==> config.mk <==
export PLATFORM = asap7
export DESIGN_NAME = tree_add_sequencer
export DESIGN_NICKNAME = d
export VERILOG_FILES = /design/src/rtl/float_pkg.sv /design/src/rtl/tree_add_sequencer.sv
export SDC_FILE = /design/constraint.sdc
export NUM_CORES = 1
export LEC_CHECK = 0
export ABC_AREA = 1
export BUFFER_PORTS_ARGS = -buffer_cell BUFx2_ASAP7_75t_R
export CELL_PAD_IN_SITES_DETAIL_PLACEMENT = 1
export CELL_PAD_IN_SITES_GLOBAL_PLACEMENT = 1
export CORE_ASPECT_RATIO = 0.5
export CORE_MARGIN = 0.5
export CORE_UTILIZATION = 39
export CORNER = BC
export CTS_CLUSTER_SIZE = 25
export DETAILED_ROUTE_END_ITERATION = 16
export HOLD_SLACK_MARGIN = 12.0
export PLACE_DENSITY_LB_ADDON = 0.2
export SLEW_MARGIN = 20
export SYNTH_ARGS = -nofsm -noshare
export SYNTH_HDL_FRONTEND = slang
export SYNTH_SLANG_ARGS = --single-unit
==> constraint.sdc <==
# times in ps, capacitances in fF
create_clock -name clk -period 160 [get_ports clk]
set_input_delay 32 -clock clk [delete_from_list [all_inputs] [get_ports clk]]
set_output_delay 32 -clock clk [all_outputs]
set_load 2 [all_outputs]
==> src/rtl/float_pkg.sv <==
// Shared float32 definitions for the tree adder and its control stage.
// Provides the word and vector types, the sequencer state encoding, and a
// few single-precision constants that are handy for bring-up batches.
package float_pkg;

    localparam int FLOAT_W = 32;
    localparam int TREE_N  = 4;

    typedef logic [FLOAT_W-1:0] float_t;
    typedef float_t [TREE_N-1:0] float_vec_t;

    typedef enum logic [1:0] {
        FILL   = 2'd0,
        LAUNCH = 2'd1,
        WAIT   = 2'd2,
        HOLD   = 2'd3
    } seq_state_t;

    localparam float_t F_1P2 = 32'h3F99999A;
    localparam float_t F_1P4 = 32'h3FB33333;
    localparam float_t F_1P8 = 32'h3FE66666;
    localparam float_t F_1P9 = 32'h3FF33333;

endpackage

==> src/rtl/tree_add_sequencer.sv <==
// Control stage around the N-input float32 tree adder.
// Packs N serially accepted words into a held operand vector, pulses the
// adder's start, waits its fixed latency, captures the sum and presents it
// on a valid/ready output. One batch in flight at a time; no arithmetic here.
//
// Ports:
//   clk, rst            rising-edge clock, synchronous active-high reset
//   in_data/in_valid    operand stream from the producer
//   in_ready            high only in FILL (and never while rst is high)
//   tree_array          operand vector, element 0 = first accepted word
//   tree_start          one-cycle launch pulse, high only in LAUNCH
//   tree_result         sum returned by the tree adder
//   out_data/out_valid  captured sum, held until out_ready
//   out_ready           consumer handshake, ignored outside HOLD
//   busy                high in every state other than FILL
module tree_add_sequencer
    import float_pkg::*;
#(
    parameter int N       = 4,
    parameter int W       = FLOAT_W,
    parameter int LATENCY = 10
) (
    input  logic                clk,
    input  logic                rst,
    input  logic [W-1:0]        in_data,
    input  logic                in_valid,
    output logic                in_ready,
    output logic [N-1:0][W-1:0] tree_array,
    output logic                tree_start,
    input  logic [W-1:0]        tree_result,
    output logic [W-1:0]        out_data,
    output logic                out_valid,
    input  logic                out_ready,
    output logic                busy
);

    localparam int IDX_W = (N > 1) ? $clog2(N) : 1;
    localparam int CNT_W = $clog2(LATENCY + 1);

    seq_state_t       state, state_next;
    logic [IDX_W-1:0] idx;
    logic [CNT_W-1:0] cnt;
    logic             accept;
    logic             last_slot;
    logic             capture;

    assign in_ready  = (state == FILL) && !rst;
    assign busy      = (state != FILL);
    assign accept    = in_valid && in_ready;
    assign last_slot = (idx == IDX_W'(N - 1));
    // cnt is 1 in the first WAIT cycle, so it equals the cycle offset from
    // the tree_start cycle; the adder's result is valid when it hits LATENCY.
    assign capture   = (state == WAIT) && (cnt == CNT_W'(LATENCY));

    always_ff @(posedge clk) begin
        if (rst) begin
            state <= FILL;
        end else begin
            state <= state_next;
        end
    end

    always_comb begin
        state_next = state;
        case (state)
            FILL:    if (accept && last_slot) state_next = LAUNCH;
            LAUNCH:  state_next = WAIT;
            WAIT:    if (capture) state_next = HOLD;
            HOLD:    if (out_ready) state_next = FILL;
            default: state_next = FILL;
        endcase
    end

    always_ff @(posedge clk) begin
        if (rst) begin
            idx        <= '0;
            cnt        <= '0;
            tree_array <= '0;
            tree_start <= 1'b0;
            out_data   <= '0;
            out_valid  <= 1'b0;
        end else begin
            // Registered so the pulse coincides exactly with the LAUNCH state.
            tree_start <= (state_next == LAUNCH);

            if (accept) begin
                tree_array[idx] <= in_data;
                idx             <= last_slot ? '0 : idx + 1'b1;
            end

            if (state == LAUNCH) begin
                cnt <= CNT_W'(1);
            end else if (state == WAIT) begin
                cnt <= cnt + 1'b1;
            end

            if (capture) begin
                out_data  <= tree_result;
                out_valid <= 1'b1;
            end else if ((state == HOLD) && out_ready) begin
                out_valid <= 1'b0;
            end
        end
    end

endmodule

# [Word level (Yosys, flattened, before mapping)]
# Index checks and enable logic that the tools add are counted.
[classes] n_reduce_logical=12 mux=12 add_sub_neg=2 magnitude_cmp=2 n_eq_ne=6
[op_table] operator="$bwmux 128" n=1
[op_table] operator="$demux 32 s2" n=1
[op_table] operator="$mux 32" n=1
[op_table] operator="$mux 2" n=4
[op_table] operator="$pmux 2 s4" n=1
[op_table] operator="$eq 2x2->1 const B" n=3
[op_table] operator="$logic_and 1x1->1" n=6
[op_table] operator="$reduce_bool 2->1" n=3
[op_table] operator="$add 4x1->4 const B" n=1
[op_table] operator="$eq 2x1->1 const B" n=2
[op_table] operator="$eq 4x4->1 const B" n=1
[op_table] operator="$mux 1" n=4
[op_table] operator="$lt 2x3->1 const B" n=1
[op_table] operator="$add 2x1->2 const B" n=1
[op_table] operator="$ge 2x1->1 const B" n=1
[op_table] operator="$logic_not 2->1" n=1
[op_table] operator="$reduce_or 2->1" n=1
[op_table] operator="$logic_not 1->1" n=1
[word_totals] reg_bits=170 elab_cells=45 out_inout_bits=164 inputBits=68

# [Depth between registers and ports, before layout]
# Gate-level depths: netlist (run 1).
[logic_depth] depth_word=7 depth_mapped=8 mapped_depth_nobuf=5

# [Worst setup path after synthesis (run 1)]
# No wires, ideal clock.
[synth_timing] path_kind="register to register" start="register state[1]" end="register out_data[10]" arrival_ps=171.1 setup_time_ps=13.9 synth_period_minus_slack_ps=185.0 required_ps=146.1 path_stages_with_launch=7 setup_slack_ps=-25.0 path_buffers=2 cell_sequence="DFFHQNx1 > INVx1 > AND3x1 > BUFx2 > BUFx2 > NAND3x1 > AOI21x1"
[synth_between] elab_chain_cells=2
[synth_lines] item="from (decl)" line="tree_add_sequencer.sv:40" rtl="seq_state_t state, state_next;"
[synth_lines] item="from (signal assigned)" line="tree_add_sequencer.sv:59" rtl="state <= state_next;"
[synth_lines] item="$eq 2x2->1" line="tree_add_sequencer.sv:53" rtl="assign capture = (state == WAIT) && (cnt == CNT_W'(LATENCY));"
[synth_lines] item="$logic_and 1x1->1" line="tree_add_sequencer.sv:53"
[synth_lines] item="to (signal assigned)" line="tree_add_sequencer.sv:98" rtl="out_data <= tree_result;"
[synth_lines] item="to (decl)" line="tree_add_sequencer.sv:31" rtl="output logic [W-1:0] out_data,"
# No other way between the ends.
# A chain may end at the register's enable or synchronous reset.

# [Worst setup path after layout (run 1)]
[layout_timing] start="register state[1]" end="register tree_array[59] (netlist bit)"
[layout_between] elab_chain_cells=3
[layout_lines] item="$logic_not 2->1" line="tree_add_sequencer.sv:47" rtl="assign in_ready = (state == FILL) && !rst;"
[layout_lines] item="$logic_and 1x1->1" line="tree_add_sequencer.sv:47"
[layout_lines] item="$logic_and 1x1->1" line="tree_add_sequencer.sv:49" rtl="assign accept = in_valid && in_ready;"
[layout_lines] item="to (signal, indexed assignment)" line="tree_add_sequencer.sv:87" rtl="tree_array[idx] <= in_data;"
[layout_lines] item="to (decl)" line="tree_add_sequencer.sv:28" rtl="output logic [N-1:0][W-1:0] tree_array,"
# No other way between the ends.

==> run metrics, run 1 <==
clk slew on worst S/H paths=11 ps; RSZ-0062 raised after global routing=yes; synthesized cell area=134.9 um2; drt via density=6.706; failing checks=negative setup slack; Finish-stage setup viols=167; Worst Setup End Kind=register; Peak Freq=5.435 GHz; flop and latch count out of synthesis=170; Async SR Flop Fraction=0%; number of global-route vias before repair=10360; CTS Buffer Depth=2; sw power=1125 uW; worst IR drop on VDD=11.32 mV; count leader, synth=INVx1; Core Area=340.1 um2; CTS sink cnt=170; share of the synthesized area in the top cell type=36.74%; area leader, netlist=DFFHQNx1; CP Launch Type=register; WHS=14.77 ps; IO Port Bufs=231; routability-driven placement congestion ratio=0.5506; share of layout cells above drive strength 1=52.18%; Hold Vio Cnt, Final=0; largest net degree at the start of global routing=61; post-route minimum period=184.0 ps; Worst Max-Slew Pin Slew=164.6 ps; Post-synth top cells=178 x INVx1, 170 x DFFHQNx1, 168 x AOI21x1; Top FF cell, synth=DFFHQNx1; die height=14.15 um; fillers=2337; Rel. slew slack=48.57%; Skew-Pair Late Insertion Delay=63 ps; Pwr Density=22120 nW/um2; detailed-route wire length=3825 um; Area contributors post-synth=DFFHQNx1 37%, NAND3x1 19%, AOI21x1 15%; Antenna Cells=0; CTS buffer count=17; Critical Path RT=206 ps; Syn-to-layout area delta=45.82%; Setup Skew=8.418 ps; Pre-antenna DRT Iters=4; dpl cells=1324; routed len/inst=2.373 um; switch share=25.85%; Post-Syn Instances=996; family with the most delay on the worst path=buffers and inverters; worst setup margin=-24.00 ps; DRC violations left=0; mean post-synth cell area=0.1355 um2; sequential share of the synthesized area=36.74%; Die Area=386.4 um2; Buf/Inv on CP=3; worst min path class=input pin to register; Final ANT Viol Nets=0; worst-path maximum fanout=11; MaxCap Viol Count=0; CP Cell Sequence=NAND2x2 -> NOR2x2 -> BUFx6f -> NAND2x2 -> BUFx6f -> BUFx12f -> OAI21x1 -> AOI21x1; CTS tree=done; Detailed Place HPWL=2410 um; NumNets Final=1547; Layout Cells excl Fill=1612; CTS root buf=BUFx8; effective utilization at floorplan=39.67%; Seq pwr share=38.0%; first-pass GRT wire length=5393 um; Int Power=3228 uW; Final Cycle Share=115.0%; final core occ=57.85%; GRT Total Usage=11.21%; Gate power share=14.9%; Die W=27.31 um; Pleak=0.1437 uW; Clk pwr share=47.1%; # IOs=232; status=finished with violations; 1st-iter DRT viols=142; DR vias=10810; GRT overflow=0; Synth Net Count=1064; max incr delay on CP=46 ps; Max Slew Vio Count=0; synth unique cells=20; Crit path arrival time=230 ps; yosys warns=1; Worst path slowest cell=DFFHQNx2; # rows=48; Worst Path Class, Setup=register to register; H-tree level count=4
==> layer usage <==
layer / wire length [um] / track usage [%] / vias to the layer above
M1: - / - / 4153
M2: 1429 / 24.41 / 5994
M3: 2025 / 24.11 / 470
M4: 223 / 2.635 / 193
M5: 147 / 3.018 / 0
M6: 0 / 0 / 0
M7: 0 / 0 / -
==> power groups by stage <==
stage / Combinational [uW] / Clock [uW] / Sequential [uW]
finish: 647 / 2050 / 1650
global route: 671 / 2120 / 1650
CTS: 612 / 2070 / 1650
detailed placement: 496 / 0 / 1700
global placement: 495 / 0 / 1700
floorplan: 369 / 0 / 1700
==> sequential cells by signal, indices dropped and copies added, names as in the netlist <==
signal and cells:
state 2, cnt 4, out_data 32, tree_array 128, out_valid 1, tree_start 1
idx 2
==> placed cells by master, fill, tap and decap left out, types with 2 or more instances in the layout <==
cell / count
BUFx12f: 22
BUFx24: 4
BUFx4f: 4
NOR2x2: 4
OA21x2: 2
AOI21x1: 168
INVx3: 4
BUFx6f: 56
BUFx2: 272
INVx1: 59
BUFx16f: 16
AND3x1: 4
NOR2x1: 4
INVx2: 117
DFFHQNx1: 169
NAND2x2: 5
AND2x2: 3
OR3x1: 2
NAND3x2: 24
NAND3x1: 136
OAI21x1: 164
BUFx3: 235
INVx5: 3
AO21x1: 4
==> worst min-delay path: cells and delay by family <==
| family | cells | cell delay (ps) |
|---|---|---|
| AOI/OAI and AO/OA | 1 | 8 |
| buffers and inverters | 3 | 35 |
| and+or+nand+nor | 1 | 12 |
==> per-stage QoR <==
step | area (um2) | total power (uW) | setup TNS (ps) | setup WS (ps)
4_1_cts | 182.8 | 4331 | -2376 | -22.39
3_5_place_dp | 157.7 | 2195 | -213.7 | -4.311
6_report | 196.8 | 4353 | -2911 | -24.00
2_1_floorplan | 136.6 | 2066 | -666.2 | -6.995
3_3_place_gp | 157.7 | 2193 | -71.46 | -2.250
5_1_grt | 196.8 | 4441 | -3960 | -30.81
==> cell type report <==
class                   count  area [um2]  area share, %
multi-input cells         525       71.37          36.27
repair buffers            587       54.97          27.93
flip-flops and latches    170       49.59          25.20
inverters                 178       9.564          4.861
clock buffers              25       7.232          3.675
well taps                 121       3.528          1.793
clock inverters             6      0.5249         0.2667
==> cell families (layout without fill, tap and decap cells) <==
group / Yosys count / in the layout / share of synthesized area, %
flops: 170 / 170 / 36.74
simple gates: 186 / 186 / 20.90
buf+inv: 301 / 796 / 13.15
compound gates: 339 / 339 / 29.22
==> what timing repair did <==
action / 4_1_cts / 5_1_grt
hold endpoints to repair: 164 / 2
setup endpoints to repair: 227 / 298
cloned: 8 / 5
resized for setup: 120 / 215
pin swaps: 39 / 75
hold buffers: 144 / 2
setup buffers: 29 / 70
==> final timing paths <==
check,start,end,slack (ps),depth (start not counted)
worst min-delay path,tree_result[4],out_data[4]$_SDFFE_PP0P_,15,5
worst min register to register,tree_array[77]$_SDFFE_PP0P_,tree_array[77]$_SDFFE_PP0P_,43,3
worst max register to register,state[1]$_SDFF_PP0_,tree_array[59]$_SDFFE_PP0P_,-24,8
worst max-delay path,state[1]$_SDFF_PP0_,tree_array[59]$_SDFFE_PP0P_,-24,8
No activity file was read; power rests on OpenSTA's default activity.
==> run 2: changes to the inputs <==
--- a/config.mk
+++ b/config.mk
@@ -5,19 +5,19 @@
 export SDC_FILE = /design/constraint.sdc
 export NUM_CORES = 1
 export LEC_CHECK = 0
-export ABC_AREA = 1
+export ABC_AREA = 0
 export BUFFER_PORTS_ARGS = -buffer_cell BUFx2_ASAP7_75t_R
 export CELL_PAD_IN_SITES_DETAIL_PLACEMENT = 1
 export CELL_PAD_IN_SITES_GLOBAL_PLACEMENT = 1
 export CORE_ASPECT_RATIO = 0.5
 export CORE_MARGIN = 0.5
-export CORE_UTILIZATION = 39
+export CORE_UTILIZATION = 36
 export CORNER = BC
 export CTS_CLUSTER_SIZE = 25
 export DETAILED_ROUTE_END_ITERATION = 16
 export HOLD_SLACK_MARGIN = 12.0
 export PLACE_DENSITY_LB_ADDON = 0.2
-export SLEW_MARGIN = 20
+export SLEW_MARGIN = 40
 export SYNTH_ARGS = -nofsm -noshare
 export SYNTH_HDL_FRONTEND = slang
 export SYNTH_SLANG_ARGS = --single-unit
==> run 2 against run 1 <==
Effect of this change: count of clock-buffer cells in the layout increased by 2; the run still ends with negative setup slack unresolved; clock skew decreased by 3.3 ps; sequential cell count unchanged; sequential power increased by 3%; routed wire length decreased by 9.4%; setup slack got worse by 9.1 ps; register-to-register slack got worse by 9 ps; synthesized cell count decreased by 24%; non-clock buffer count decreased by 6.
==> run metrics, run 2 <==
status=finished with violations; failing checks=negative setup slack; NumNets Final=1371; Area contributors post-synth=DFFHQNx1 50%, OA211x2 19%, NAND2x1 8.9%; share of layout cells above drive strength 1=69.30%; Final ANT Viol Nets=0; yosys warns=1; most frequent cells in the layout=289 x BUFx2, 226 x BUFx3, 169 x DFFHQNx1; effective utilization at floorplan=36.50%; share of the synthesized area in the top cell type=50.03%; GRT overflow=0; MaxCap Viol Count=0; synth unique cells=27; CTS buffer count=17; worst IR drop on VDD=19.01 mV; final core occ=59.78%; RSZ-0062 raised after global routing=yes; post-placement cell area=121.6 um2; Tot Pwr=4341 uW; Pre-antenna DRT Iters=5; DRC violations left=0; Post-synth top cells=171 x INVx1, 170 x DFFHQNx1, 163 x OA211x2; Core Area=271.5 um2; routability-driven placement congestion ratio=0.5541; die height=12.73 um; mean post-synth cell area=0.1304 um2; post-route minimum period=193.1 ps; CP Launch Type=register; H-tree level count=4; Final Instance Area=162.3 um2; Detailed Place HPWL=1751 um; sequential share of the synthesized area=50.03%; Die Area=311.4 um2; Worst Path Class, Setup=register to register; Finish-stage setup viols=174; drt via density=6.837; Async SR Flop Fraction=0%; Hold Vio Cnt, Final=0; largest net degree at the start of global routing=48; Synth Net Count=828; Post-Syn Instances=760; DR vias=9586; Crit path arrival time=243 ps; Antenna Cells=0; GRT Total Usage=12.42%; Setup Skew=5.135 ps; CTS root buf=BUFx8; Pleak=0.1374 uW; CTS Buffer Depth=2; Peak Freq=5.179 GHz; flop and latch count out of synthesis=170; worst setup margin=-33.09 ps; # IOs=232; IO Port Bufs=231; # rows=43; first-pass GRT wire length=4743 um; count leader, synth=INVx1; Die W=24.46 um; routed len/inst=2.473 um; Critical Path RT=210 ps; dpl cells=1074; CTS tree=done; detailed-route wire length=3467 um; number of global-route vias before repair=8939; Final Cycle Share=120.7%; Worst Setup End Kind=register; commonest non-fill, non-tap cell in the layout=BUFx2; 1st-iter DRT viols=125; Top FF cell, synth=DFFHQNx1; top flop regs=tree_array (128), out_data (32), cnt (4); Pwr Density=26750 nW/um2; Syn-to-layout area delta=63.79%; worst-path maximum fanout=7; WHS=17.09 ps; clk slew on worst S/H paths=12 ps; Rel. slew slack=78.91%; largest reg by FF count=tree_array; Worst Max-Slew Pin Slew=67.50 ps; CTS sink cnt=170; synthesized cell area=99.09 um2; worst min path class=input pin to register; Skew-Pair Late Insertion Delay=59 ps; area leader, netlist=DFFHQNx1; max reg flops=128; Max Slew Vio Count=0; Layout Cells excl Fill=1402
[run 2: cell types whose count changed in the layout (fill, tap and decap cells not counted), sizes merged, moves of 33 or more]
| cell | change |
|---|---|
| AOI21 | -166 |
| NAND2 | +96 |
| NAND3 | -159 |
| OA211 | +163 |
| OAI21 | -164 |
| OR2 | +33 |
[run 2: through the flow]
| stage | worst slack, ps | setup TNS, ps |
|---|---|---|
| 4_1_cts | -27.78 | -3029 |
| 3_5_place_dp | -32.94 | -3908 |
| 6_report | -33.09 | -3919 |
| 2_1_floorplan | -21.32 | -2195 |
| 3_3_place_gp | -30.75 | -3735 |
| 5_1_grt | -36.02 | -4734 |
[run 2: kinds of logic (layout without fill, tap and decap cells)]
family / after synthesis / after routing / share of synthesized area, %
buf+inv: 228 / 784 / 12.48
compound gates: 202 / 202 / 22.72
flops: 170 / 170 / 50.03
simple gates: 157 / 157 / 14.29
xor+xnor: 3 / 3 / 0.4856
[run 2: final timing paths]
kind / from / endpoint / slack, ps / cells after the start
max: state[0]$_SDFF_PP0_ / tree_array[46]$_SDFFE_PP0P_ / -33 / 7
min: out_ready / state[1]$_SDFF_PP0_ / 17 / 5
max reg2reg: state[0]$_SDFF_PP0_ / tree_array[46]$_SDFFE_PP0P_ / -33 / 7
min reg2reg: out_valid$_SDFFE_PP0P_ / out_valid$_SDFFE_PP0P_ / 46 / 2
[run 2: worst max-delay path, cell delays in order (launching register included)]
cell and delay, ps:
DFFHQNx1 42, BUFx6f 18, NAND3x1 10, OR4x2 39, BUFx6f 20, BUFx12f 16
NAND2x1 9, OA211x2 20
[run 2: where the power goes]
group / switching, uW / total (uW) / internal (uW)
combinational: 238 / 544 / 307
sequential: 22.1 / 1700 / 1680
clock: 730 / 2090 / 1360
[run 2: what timing repair did]
action / CTS / global route
resized for setup: 152 / 101
setup buffers: 68 / 59
hold buffers: 152 / 0
setup endpoints to repair: 221 / 274
hold endpoints to repair: 158 / 0
cloned: 21 / 2
pin swaps: 61 / 27
[run 2: layout make-up]
class	count	area (um2)
well taps	86	2.508
multi-input cells	362	42.15
clock buffers	27	7.582
inverters	171	7.538
fillers	1959	109.2
clock inverters	5	0.4228
repair buffers	581	52.50
flip-flops and latches	170	49.59
[run 2: layer usage]
metal	routed length (um)	GRT usage (%)	up-vias
M7	0	0	-
M6	0	0	0
M5	154	4.373	0
M4	289	3.632	213
M3	1790	25.84	622
M2	1233	26.57	5210
M1	-	-	3541
==> run 3: changes to the inputs <==
--- a/config.mk
+++ b/config.mk
@@ -16,6 +16,7 @@
 export CTS_CLUSTER_SIZE = 25
 export DETAILED_ROUTE_END_ITERATION = 16
 export HOLD_SLACK_MARGIN = 12.0
+export MAX_ROUTING_LAYER = M5
 export PLACE_DENSITY_LB_ADDON = 0.2
 export SLEW_MARGIN = 40
 export SYNTH_ARGS = -nofsm -noshare
==> run 3 against run 2 <==
Effect of this change: the run still ends with negative setup slack unresolved; clock power about the same; count of clock-buffer cells in the layout up 2; sequential power about the same; critical endpoint is now tree_array[11]$_SDFFE_PP0P_; total power up 0.21%; die area unchanged; sequential share of layout area down 0.26 points; combinational power up 2%; maximum frequency down 0.37%; core utilization up 0.52 points; setup slack worse by 0.71 ps.
==> run metrics, run 3 (synthesized netlist as in run 2, its figures left out) <==
die height=12.73 um; family with the most delay on the worst path=simple AND/OR/NAND/NOR gates; Pleak=0.1385 uW; clk slew on worst S/H paths=11 ps; Reg2Reg Depth=6; CTS Buffer Depth=2; # rows=43; Finish-stage setup viols=168; WL M4=248 um; Die Area=311.4 um2; first-pass GRT wire length=4928 um; post-route minimum period=193.8 ps; largest reg by FF count=tree_array; routability-driven placement congestion ratio=0.5895; pre-CTS setup slack=-33.07 ps; Worst Setup End Kind=register; 1st-iter DRT viols=154; worst IR drop on VDD=17.36 mV; Hold Vio Cnt, Final=0; Critical Path RT=214 ps; fillers=1983; Worst Max-Slew Pin Slew=70.50 ps; GRT overflow=0; Worst path slowest cell=OR5x2; final setup TNS=-3968 ps; most frequent cells in the layout=314 x BUFx2, 218 x BUFx3, 170 x INVx1; Detailed Place HPWL=1748 um; detailed-route wire length=3439 um; failing checks=negative setup slack; worst min path class=input pin to register; Tot Pwr=4350 uW; CTS buffer count=17; Worst Path Class, Setup=register to register; CTS root buf=BUFx8; Skew-Pair Late Insertion Delay=61 ps; RSZ-0062 raised after global routing=yes; MaxCap Viol Count=0; CP Cell Sequence=BUFx6f -> NAND2x2 -> OR5x2 -> BUFx6f -> OR2x2 -> OA211x2; number of global-route vias before repair=9179; H-tree level count=4; Setup Skew=6.961 ps; status=finished with violations; max reg flops=128; Max Slew Vio Count=0; most used cell, CP=BUFx6f; CP Depth=6; Antenna Cells=0; IO Port Bufs=231; Core Area=271.5 um2; share of layout cells above drive strength 1=69.54%; post-placement cell area=121.6 um2; Final ANT Viol Nets=0; CTS sink cnt=170; Syn-to-layout area delta=65.21%; CTS tree=done; # IOs=232; drt via density=6.662; M3 Wirelength=1754 um; Final Instance Area=163.7 um2; top flop regs=tree_array (128), out_data (32), cnt (4); effective utilization at floorplan=36.50%; commonest non-fill, non-tap cell in the layout=BUFx2; DR vias=9454; worst setup margin=-33.81 ps; Hold Path Cell Cnt=4; final core occ=60.30%; Multi-input gate area=42.21 um2; routed len/inst=2.424 um; max incr delay on CP=51 ps; Peak Freq=5.160 GHz; CP Launch Type=register; Rel. slew slack=77.97%; M2 WL=1276 um; worst-path maximum fanout=12; NumNets Final=1390; GRT Total Usage=16.72%; largest net degree at the start of global routing=48; Die W=24.46 um; Final Cycle Share=121.1%; Buf/Inv on CP=2; DRC violations left=0; Reg area=49.59 um2; Pre-antenna DRT Iters=4; Crit path arrival time=247 ps; Pwr Density=26570 nW/um2
## run 3: area by class of cell
type | instances | area share [%]
timing repair buffer | 600 | 32.97
sequential | 170 | 30.29
multi-input combinational | 362 | 25.78
clock buffer | 29 | 4.801
inverter | 171 | 4.578
tap | 86 | 1.532
clock inverter | 1 | 0.04453
## run 3: where the power goes
group	total, uW	internal, uW	leakage [uW]	switching [uW]
logic	555	314	0.103	241
clock network	2090	1380	0.00781	708
registers	1700	1680	0.0280	22.1
## run 3: what timing repair did
action,CTS,global route
hold buffers,161,1
pin swaps,56,16
gates resized for setup,164,63
gates cloned,21,2
endpoints found under the hold margin,154,2
setup buffers,73,58
setup endpoints to repair,227,256
## run 3: worst min-delay path, stage by stage
cell and delay, ps:
BUFx2 11, BUFx2 12, BUFx2 12, OA211x2 21
## run 3: worst paths after layout
path	slack [ps]	from	endpoint
setup / recovery	-34	state[0]$_SDFF_PP0_	tree_array[11]$_SDFFE_PP0P_
hold / removal	18	tree_result[9]	out_data[9]$_SDFFE_PP0P_
setup reg to reg	-34	state[0]$_SDFF_PP0_	tree_array[11]$_SDFFE_PP0P_
hold reg to reg	46	out_valid$_SDFFE_PP0P_	out_valid$_SDFFE_PP0P_
## run 3: metal layers
layer  part of all wire, %  global-route usage (%)  vias up
M1                       -                       -     3577
M2                      37                   27.36     5117
M3                      51                   27.39      554
M4                     7.2                   3.808      206
M5                     4.7                   3.922        0
M6                       0                       -        0
M7                       0                       -        -
## run 3: through the flow
step,instances,hold WS (ps)
global placement,1074,45.53
detailed placement,1074,46.07
floorplan,760,38.43
CTS,1359,12.05
finish,1419,17.82
global route,1419,15.20
